<file path="config.mk">
export PLATFORM = ihp-sg13g2
export DESIGN_NAME = mem_arbiter
export DESIGN_NICKNAME = d
export VERILOG_FILES = /design/src/rtl/mem_arbiter.sv
export SDC_FILE = /design/constraint.sdc
export NUM_CORES = 1
export LEC_CHECK = 0
export BUFFER_PORTS_ARGS = -buffer_cell sg13g2_buf_1
export CAP_MARGIN = 20
export CORE_MARGIN = 25
export CORE_UTILIZATION = 50
export DETAILED_ROUTE_END_ITERATION = 8
export GPL_ROUTABILITY_DRIVEN = 0
export GPL_TIMING_DRIVEN = 0
export PLACE_DENSITY = 0.8
export SETUP_SLACK_MARGIN = 0.5
export SLEW_MARGIN = 40
export SYNTH_ARGS = -nofsm -noshare
export SYNTH_HDL_FRONTEND = slang
export SYNTH_SLANG_ARGS = --single-unit
</file>
<file path="constraint.sdc">
create_clock -name i_Clock -period 4.8 [get_ports i_Clock]
set_clock_uncertainty 0.05 [all_clocks]
set_input_delay 0.96 -clock i_Clock [delete_from_list [all_inputs] [get_ports i_Clock]]
set_output_delay 0.96 -clock i_Clock [all_outputs]
set_load 0.02 [all_outputs]
</file>
<file path="src/rtl/mem_arbiter.sv">
// mem_arbiter: shares the single-port, word-wide memory between the
// instruction-fetch requester and the load/store requester.
// Data has priority; a pending fetch denied STARVE_LIMIT cycles in a row
// is forced through. Sub-word stores become a read-modify-write (RMW).
// Optional feature macro: MEM_ARB_STATS_EN adds grant/conflict counters.
//
// Handshake: a requester raises its Req with its other inputs and holds
// them all stable until its Done pulses for one cycle. Results and the
// Misaligned flag are valid only in that Done cycle. A Req still high
// in its Done cycle is a new request, so one access per cycle can be
// sustained. At most one Done pulses in any cycle.
module mem_arbiter #(
  parameter int unsigned STARVE_LIMIT = 3
) (
  input  logic        i_Clock,
  input  logic        i_Reset,
  input  logic        i_FetchReq,
  input  logic [31:0] i_FetchAddress,
  output logic        o_FetchDone,
  output logic [31:0] o_FetchData,
  output logic        o_FetchMisaligned,
  input  logic        i_DataReq,
  input  logic        i_DataWrite,
  input  logic [31:0] i_DataAddress,
  input  logic [31:0] i_DataWriteData,
  input  logic [2:0]  i_DataMode,
  output logic        o_DataDone,
  output logic [31:0] o_DataReadData,
  output logic        o_DataMisaligned,
  output logic        o_MemReadEnable,
  output logic        o_MemWriteEnable,
  output logic [31:0] o_MemAddress,
  output logic [31:0] o_MemDataIn,
  output logic [2:0]  o_MemMode,
  input  logic [31:0] i_MemDataOut,
`ifdef MEM_ARB_STATS_EN
  output logic [31:0] o_FetchGrantCount,
  output logic [31:0] o_DataGrantCount,
  output logic [31:0] o_ConflictCount,
`endif
  output logic        o_DebugState
);

  typedef enum logic {
    S_IDLE      = 1'b0,
    S_RMW_WRITE = 1'b1
  } state_t;

  localparam logic [3:0] STARVE_MAX = 4'(STARVE_LIMIT);
  localparam logic [2:0] MODE_WORD  = 3'b010;

  state_t      state_q;
  logic [3:0]  starve_q;
  logic [3:0]  starve_d;
  logic [31:0] rmw_word_q;

  logic        data_mode_ok;
  logic        data_align_ok;
  logic        data_bad;
  logic        fetch_bad;
  logic        in_idle;
  logic        fetch_forced;
  logic        grant_fetch;
  logic        grant_data;
  logic        rmw_active;
  logic [31:0] merged_word;

  assign o_DebugState = state_q;

  // Classify the data request: legal mode for its direction, and aligned to its size
  always_comb begin
    data_mode_ok  = 1'b0;
    data_align_ok = 1'b0;
    if (i_DataWrite) begin
      case (i_DataMode)
        3'b000: begin data_mode_ok = 1'b1; data_align_ok = 1'b1; end
        3'b001: begin data_mode_ok = 1'b1; data_align_ok = ~i_DataAddress[0]; end
        3'b010: begin data_mode_ok = 1'b1; data_align_ok = (i_DataAddress[1:0] == 2'b00); end
        default: ;
      endcase
    end else begin
      case (i_DataMode)
        3'b000, 3'b100: begin data_mode_ok = 1'b1; data_align_ok = 1'b1; end
        3'b001, 3'b101: begin data_mode_ok = 1'b1; data_align_ok = ~i_DataAddress[0]; end
        3'b010:         begin data_mode_ok = 1'b1; data_align_ok = (i_DataAddress[1:0] == 2'b00); end
        default: ;
      endcase
    end
  end

  assign data_bad  = ~(data_mode_ok & data_align_ok);
  assign fetch_bad = |i_FetchAddress[1:0];

  // Reset suppresses every grant so nothing reaches memory while it is held
  assign in_idle      = (state_q == S_IDLE) && !i_Reset;
  assign rmw_active   = (state_q == S_RMW_WRITE) && !i_Reset;
  assign fetch_forced = (starve_q == STARVE_MAX);
  assign grant_fetch  = in_idle && i_FetchReq && (!i_DataReq || fetch_forced);
  assign grant_data   = in_idle && i_DataReq && !grant_fetch;

  // Starve counter: counts denied cycles of a pending fetch, saturating at the limit
  always_comb begin
    starve_d = starve_q;
    if (!i_FetchReq || grant_fetch) begin
      starve_d = '0;
    end else if (starve_q < STARVE_MAX) begin
      starve_d = starve_q + 4'd1;
    end
  end

  // Insert the store byte/half into the word latched during the RMW read
  always_comb begin
    merged_word = rmw_word_q;
    if (i_DataMode[0]) begin
      merged_word[{i_DataAddress[1], 4'b0000} +: 16] = i_DataWriteData[15:0];
    end else begin
      merged_word[{i_DataAddress[1:0], 3'b000} +: 8] = i_DataWriteData[7:0];
    end
  end

  // Memory-side drive, decided from state and the current grant
  always_comb begin
    o_MemReadEnable  = 1'b0;
    o_MemWriteEnable = 1'b0;
    o_MemAddress     = '0;
    o_MemDataIn      = '0;
    o_MemMode        = MODE_WORD;
    if (rmw_active) begin
      o_MemWriteEnable = 1'b1;
      o_MemAddress     = {i_DataAddress[31:2], 2'b00};
      o_MemDataIn      = merged_word;
    end else if (grant_fetch && !fetch_bad) begin
      o_MemReadEnable = 1'b1;
      o_MemAddress    = i_FetchAddress;
    end else if (grant_data && !data_bad) begin
      if (!i_DataWrite) begin
        // Loads pass straight through; memory extracts and extends
        o_MemReadEnable = 1'b1;
        o_MemAddress    = i_DataAddress;
        o_MemMode       = i_DataMode;
      end else if (i_DataMode == MODE_WORD) begin
        o_MemWriteEnable = 1'b1;
        o_MemAddress     = i_DataAddress;
        o_MemDataIn      = i_DataWriteData;
      end else begin
        // First half of RMW: fetch the containing word
        o_MemReadEnable = 1'b1;
        o_MemAddress    = {i_DataAddress[31:2], 2'b00};
      end
    end
  end

  // Arbiter FSM with registered responses and starve counter
  always_ff @(posedge i_Clock) begin
    if (i_Reset) begin
      state_q           <= S_IDLE;
      starve_q          <= '0;
      rmw_word_q        <= '0;
      o_FetchDone       <= 1'b0;
      o_FetchData       <= '0;
      o_FetchMisaligned <= 1'b0;
      o_DataDone        <= 1'b0;
      o_DataReadData    <= '0;
      o_DataMisaligned  <= 1'b0;
    end else begin
      starve_q          <= starve_d;
      o_FetchDone       <= 1'b0;
      o_FetchMisaligned <= 1'b0;
      o_DataDone        <= 1'b0;
      o_DataMisaligned  <= 1'b0;
      case (state_q)
        S_IDLE: begin
          if (grant_fetch) begin
            o_FetchDone       <= 1'b1;
            o_FetchMisaligned <= fetch_bad;
            o_FetchData       <= fetch_bad ? 32'h0 : i_MemDataOut;
          end else if (grant_data) begin
            if (data_bad) begin
              o_DataDone       <= 1'b1;
              o_DataMisaligned <= 1'b1;
              o_DataReadData   <= '0;
            end else if (!i_DataWrite) begin
              o_DataDone     <= 1'b1;
              o_DataReadData <= i_MemDataOut;
            end else if (i_DataMode == MODE_WORD) begin
              o_DataDone     <= 1'b1;
              o_DataReadData <= '0;
            end else begin
              rmw_word_q <= i_MemDataOut;
              state_q    <= S_RMW_WRITE;
            end
          end
        end
        S_RMW_WRITE: begin
          state_q        <= S_IDLE;
          o_DataDone     <= 1'b1;
          o_DataReadData <= '0;
        end
        default: state_q <= S_IDLE;
      endcase
    end
  end

`ifdef MEM_ARB_STATS_EN
  // Grant and conflict statistics, free-running and wrapping
  always_ff @(posedge i_Clock) begin
    if (i_Reset) begin
      o_FetchGrantCount <= '0;
      o_DataGrantCount  <= '0;
      o_ConflictCount   <= '0;
    end else begin
      if (grant_fetch) o_FetchGrantCount <= o_FetchGrantCount + 32'd1;
      if (grant_data)  o_DataGrantCount  <= o_DataGrantCount + 32'd1;
      if (in_idle && i_FetchReq && i_DataReq) o_ConflictCount <= o_ConflictCount + 32'd1;
    end
  end
`endif

endmodule
</file>
==> results.tsv, run 1 <==
stage	metric	value	unit
worst_setup_path	cp_data_required_time	3.79	ns
detailed_routing	drt_iter0_drc	625	
detailed_routing	route.metal4.wl	1890	um
sta	timing.fmax	283	MHz
clock_network	postCtsSetupBuffers	0	
worst_setup_path	path_buf_inv	7	
pwr	power	2.19	mW
finish	layout-drive-gt1-share	0.0305	
finish	instances_no_fill	1278	
worst_setup_path	arrival	2.52	ns
clock_network	cts.sinks	105	
detailed_routing	wl	37800	um
placement	place_ws	1.26	ns
placement	dp_hpwl	32000	um
clock_network	clk_path_buf_depth	2	
sta	slew_violations	0	
pwr	power_density	139	nW/um^2
finish	final_util	0.683	
clock_network	post_cts_resized	0	
clock_network	cts_tree	done	
sta	setup_ws	1.27	ns
hold_path	min_path_type	reg2reg	
detailed_routing	drc	0	
sta	finalHoldViolations	0	
floorplanning	coreArea	23200	um^2
worst_setup_path	endpoint_kind	primary output	
worst_setup_path	worstPathCellList	buf_1, or4_1, o21ai_1, buf_4, buf_1, and4_1, buf_2, buf_8, buf_1, a21o_1, buf_1	
synthesis	synth_seq_cells	105	
finish	area_growth	34.0	%
clock_network	path_clk_slew	0.03	ns
sta	layout_min_cycle_time	3.53	ns
floorplanning	die_x	204	um
pwr	ir_drop	4.91	mV
finish	multiInputGateArea	5540	um^2
placement	io_buffers	269	
finish	final_cell_area	15800	um^2
synthesis	ys_warn_count	1	
synthesis	syn_area_per_cell	14.6	um^2
synthesis	synth_top_cell_by_area	dfrbpq_1	
worst_setup_path	cp_max_fo	8	
detailed_routing	wl_per_cell	29.6	um
clock_network	htree_num_levels	4	
synthesis	synth_area_leaders	dfrbpq_1 44%, nand3_1 7.8%, o21ai_1 7.8%, nand4_1 5.9%, mux2_1 5.1%	
synthesis	synth.yosys.seq_area_share	0.436	
finish	final_cell_mix	403 x buf_1, 105 x dfrbpq_1, 105 x tiehi	
placement	dp_cells	1254	
synthesis	synth_largest_type_area_fraction	0.436	
sta	hold-worst-slack	0.232	ns
detailed_routing	viasPerCell	5.82	
floorplanning	row_count	40	
synthesis	ys_types	27	
floorplanning	tapCellCount	0	
clock_network	cts_buffers	17	
sta	min_period_over_period	0.736	
detailed_routing	wl_metal2	17800	um
worst_setup_path	cp_slowest_cell	or4_1	
detailed_routing	metal3_length	18100	um
clock_network	cts_root_buffer	buf_8	
sta	fin_tns_setup	0	ns
finish	final.fill_count	1228	
global_routing	track_usage	0.118	
worst_setup_path	critPathLaunchType	primary input	
sta	max_slew_margin	0.790	
floorplanning	start_util	0.510	
floorplanning	die_y	204	um
finish	seq_area	5140	um^2
status	status	finished, violations left	
pwr	p_leak	524	nW
clock_network	ctsHoldBuffers	0	
synthesis	syn_area	11800	um^2
job	drv_cap	0	
finish	diodes	0	
status	violations	max-fanout violations	
placement	postPlaceCellArea	15000	um^2
global_routing	antenna_found_initial	0	
worst_setup_path	timing.critical_path.mode_cell	buf_1	
detailed_routing	drtAntennaViolNets	0	
floorplanning	die-area	41500	um^2
global_routing	grt_start_max_net_pins	17	
worst_setup_path	cpPeakStageDelay	0.23	ns
sta	rsz0062_at_grt	false	
synthesis	postSynthCellCount	809	
global_routing	grt_pass1_vias	7395	
global_routing	grt-ovfl-total	0	
clock_network	worstSkewPairLatency	0.29	ns
sta	tightest_slew	0.527	ns
worst_setup_path	worstSetupPathType	in2out	
worst_setup_path	crit_family	buffers and inverters	
sta	finalSetupViolCount	0	
global_routing	grt_pass1_wl	55100	um
floorplanning	ioPinCount	274	
finish	layout_commonest_cell	buf_1	
detailed_routing	routed.top_layer	Metal4	
detailed_routing	vias	7436	
detailed_routing	drt_first_pass_iters	5	
sta	drv_fanout	1	
finish	nNetsFinal	1409	
worst_setup_path	r2r_slack	3.08	ns
[worst min-delay path, stage by stage, from the launching register on]
cell and delay (ns):
dfrbpq_1 0.18, nand2_1 0.04, nor3_1 0.03
[routing by layer]
layer	global-route usage	vias to the layer above
Metal1	-	3724
Metal2	0.280	3410
Metal3	0.198	302
Metal4	0.00274	0
Metal5	0	-
[cell type report]
class,instances,area share
multi-input combinational,550,0.350
buffer,84,0.0464
sequential,105,0.325
clock buffer,17,0.0474
inverter,69,0.0237
timing repair buffer,341,0.156
tie,105,0.0482
clock inverter,7,0.00241
[power breakdown]
| part | switching, mW | internal, mW |
|---|---|---|
| Sequential | 0.00603 | 1.21 |
| Clock | 0.260 | 0.503 |
| Combinational | 0.137 | 0.0755 |
[flip-flops by register name, summed over array words and instances, names as in the netlist, 4 cells and up]
register	count
rmw_word_q	32
o_DataReadData	32
o_FetchData	32
starve_q	4
[Yosys cell counts (all sizes together)]
master / n
nor2: 22
nand2: 36
nor2b: 51
nand2b: 43
a221oi: 16
tiehi: 1
and3: 4
dfrbpq: 105
nand3: 101
a21oi: 13
a22oi: 8
and2: 5
o21ai: 101
nor3: 7
buf: 84
nand4: 64
or4: 1
or2: 10
nor4: 5
mux2: 33
nand3b: 2
a21o: 25
inv: 69
and4: 3
[final timing paths]
path                                 start                         endpoint  cells past startpoint
hold / removal    starve_q[3]$_SDFFE_PP0N_         starve_q[3]$_SDFFE_PP0N_                      2
setup reg to reg   o_DebugState$_SDFF_PP0_  o_DataReadData[31]$_SDFFE_PP0P_                      8
setup / recovery             i_DataMode[2]                  o_MemDataIn[22]                     11
hold reg to reg   starve_q[3]$_SDFFE_PP0N_         starve_q[3]$_SDFFE_PP0N_                      2
[cell families after synthesis]
kind of cell	synth area share
buffers and inverters	0.0941
flip-flops	0.436
AO/OA/AOI/OAI	0.142
multiplexers	0.0507
AND/OR/NAND/NOR	0.277
other	0.000615
Power figures use the tool's default switching activity.
==> run 2, diff against run 1 <==
Clock period 4.8 ns to 3.5 ns, I/O delays scaled along.
==> run 2 against run 1 <==
The run still ends with max-fanout violations unresolved; sequential power increased by 37%; register-to-register slack lost 1.2 ns; final cell count unchanged; total power is 37% higher; sequential cell count did not move; first-iteration DRC count decreased by 12%; final area about the same; critical path depth is 2 lower; wire length decreased by 0.16%; die area unchanged; combinational power grew 38%; critical path type unchanged; largest cell class unchanged; highest routed layer is now Metal5.
==> results.tsv, run 2 (synthesis results as in run 1) <==
stage	metric	value	unit
worst_setup_path	endpoint_kind	primary output	
pwr	ir_drop	6.73	mV
global_routing	grt-ovfl-total	0	
sta	fin_tns_setup	0	ns
detailed_routing	wl	37800	um
sta	layout_min_cycle_time	2.91	ns
status	violations	max-fanout violations	
worst_setup_path	cp_max_fo	8	
clock_network	cts_buffers	17	
worst_setup_path	r2r_slack	1.85	ns
sta	tightest_slew	0.525	ns
clock_network	cts_tree	done	
hold_path	min_path_type	reg2reg	
global_routing	grt_pass1_wl	55100	um
placement	dp_cells	1254	
status	status	finished, violations left	
pwr	p_leak	524	nW
worst_setup_path	worstPathCellList	buf_1, buf_2, buf_1, buf_2, buf_1, nor3_1, a22oi_1, o21ai_1, buf_1	
hold_path	hold_path_depth	2	
detailed_routing	drtAntennaViolNets	0	
finish	largestRegisters	o_DataReadData: 32 flops, o_FetchData: 32 flops, rmw_word_q: 32 flops	
global_routing	track_usage	0.118	
worst_setup_path	crit_family	buffers and inverters	
sta	max_slew_margin	0.791	
floorplanning	start_util	0.510	
finish	final_cell_mix	400 x buf_1, 105 x dfrbpq_1, 105 x tiehi	
sta	timing.fmax	344	MHz
worst_setup_path	cp_slowest_cell	nor3_1	
clock_network	cts.sinks	105	
clock_network	worstSkewPairLatency	0.29	ns
finish	layout_commonest_cell	buf_1	
sta	finalHoldViolations	0	
worst_setup_path	timing.critical_path.mode_cell	buf_1	
sta	finalSetupViolCount	0	
floorplanning	row_count	40	
floorplanning	die_x	204	um
floorplanning	ioPinCount	274	
detailed_routing	vias	7482	
sta	drv_fanout	1	
worst_setup_path	worstSetupPathType	in2out	
detailed_routing	viasPerCell	5.85	
sta	rsz0062_at_grt	false	
global_routing	antenna_found_initial	0	
finish	instances_no_fill	1278	
sta	min_period_over_period	0.830	
detailed_routing	drt_first_pass_iters	4	
clock_network	htree_num_levels	4	
worst_setup_path	path_buf_inv	6	
worst_setup_path	cpPeakStageDelay	0.46	ns
finish	nNetsFinal	1409	
worst_setup_path	cp_data_required_time	2.75	ns
hold_path	hp-start	starve_q[3]$_SDFFE_PP0N_	
worst_setup_path	arrival	2.16	ns
global_routing	grt_start_max_net_pins	17	
finish	diodes	0	
pwr	power_density	190	nW/um^2
floorplanning	die_y	204	um
clock_network	clk_path_buf_depth	2	
floorplanning	tapCellCount	0	
worst_setup_path	worstReg2RegStart	starve_q[2]$_SDFFE_PP0N_	
finish	area_growth	34.1	%
job	drv_cap	0	
detailed_routing	wl_per_cell	29.5	um
detailed_routing	drt_iter0_drc	550	
placement	dp_hpwl	32000	um
hold_path	min_to	starve_q[3]$_SDFFE_PP0N_	
clock_network	path_clk_slew	0.03	ns
global_routing	grt_pass1_vias	7395	
worst_setup_path	reg2regPathDepth	9	
worst_setup_path	critPathLaunchType	primary input	
sta	slew_violations	0	
placement	io_buffers	269	
worst_setup_path	reg2reg_to	o_DataReadData[31]$_SDFFE_PP0P_	
detailed_routing	drc	0	
finish	final.fill_count	1226	
finish	layout-drive-gt1-share	0.0336	
floorplanning	coreArea	23200	um^2
clock_network	cts_root_buffer	buf_8	
floorplanning	die-area	41500	um^2
## run 2: cell types whose count changed in the layout (fill, tap and decap cells not counted)
cell / before / now
nor2_2: 0 / 1
nor2_1: 22 / 21
buf_2: 13 / 16
buf_1: 403 / 400
## run 2: stage by stage
| stage | setup WS [ns] | hold slack (ns) | area, um^2 | total power, mW | util |
|---|---|---|---|---|---|
| 6_report | 0.593 | 0.232 | 15800 | 3.01 | 0.684 |
| 5_1_grt | 0.502 | 0.246 | 15800 | 3.08 | 0.684 |
| 4_1_cts | 0.554 | 0.232 | 15800 | 3.01 | 0.684 |
| 3_5_place_dp | 0.484 | 0.223 | 15000 | 1.97 | 0.649 |
| 3_3_place_gp | 0.859 | 0.219 | 14500 | 1.95 | 0.627 |
| 2_1_floorplan | 1.11 | 0.208 | 12600 | 1.84 | - |
## run 2: how the worst max path moves through the flow
stage                                 from         endpoint  slack, ns  depth (start not counted)
final                     i_DataAddress[1]   o_MemDataIn[3]       0.59                          9
after global routing      i_DataAddress[1]   o_MemDataIn[3]       0.50                          9
after CTS                          i_Reset  o_MemDataIn[22]       0.55                         11
after detailed placement     i_DataMode[2]  o_MemDataIn[22]       0.48                         11
after global placement       i_DataMode[2]   o_MemDataIn[1]       0.86                          8
after floorplan           i_DataAddress[0]  o_MemDataIn[21]       1.11                          8
## run 2: metal layers
layer | up-vias | wire [um] | part of all wire | track usage
Metal1 | 3726 | - | - | -
Metal2 | 3440 | 17700 | 0.47 | 0.280
Metal5 | - | 52 | 0.0014 | 0
Metal4 | 8 | 1930 | 0.051 | 0.00274
Metal3 | 308 | 18100 | 0.48 | 0.198
## run 2: repair_timing
item | 4_1_cts | 5_1_grt
endpoints found under the setup margin | 8 | 11
hold buffers | 0 | 0
resized for setup | 1 | 3
setup buffers | 0 | 0
## run 2: report_power, final
| part | switching (mW) | total [mW] | internal (mW) |
|---|---|---|---|
| sequential | 0.00824 | 1.67 | 1.66 |
| combinational | 0.188 | 0.292 | 0.104 |
| clock | 0.356 | 1.05 | 0.690 |
## run 2: tightest hold or removal path, delay by kind of cell, from the launching register on
kind          cells  cell delay [ns]
simple gates      2             0.07
flops             1             0.18
## run 2: layout make-up
cell class	instances	area (um^2)	share of cell area
clock inverters	7	38.1	0.00241
multi-input cells	550	5550	0.350
tie cells	105	762	0.0481
plain buffers	84	735	0.0464
clock buffers	17	749	0.0473
inverters	69	376	0.0237
flip-flops and latches	105	5140	0.325
repair buffers	341	2480	0.157
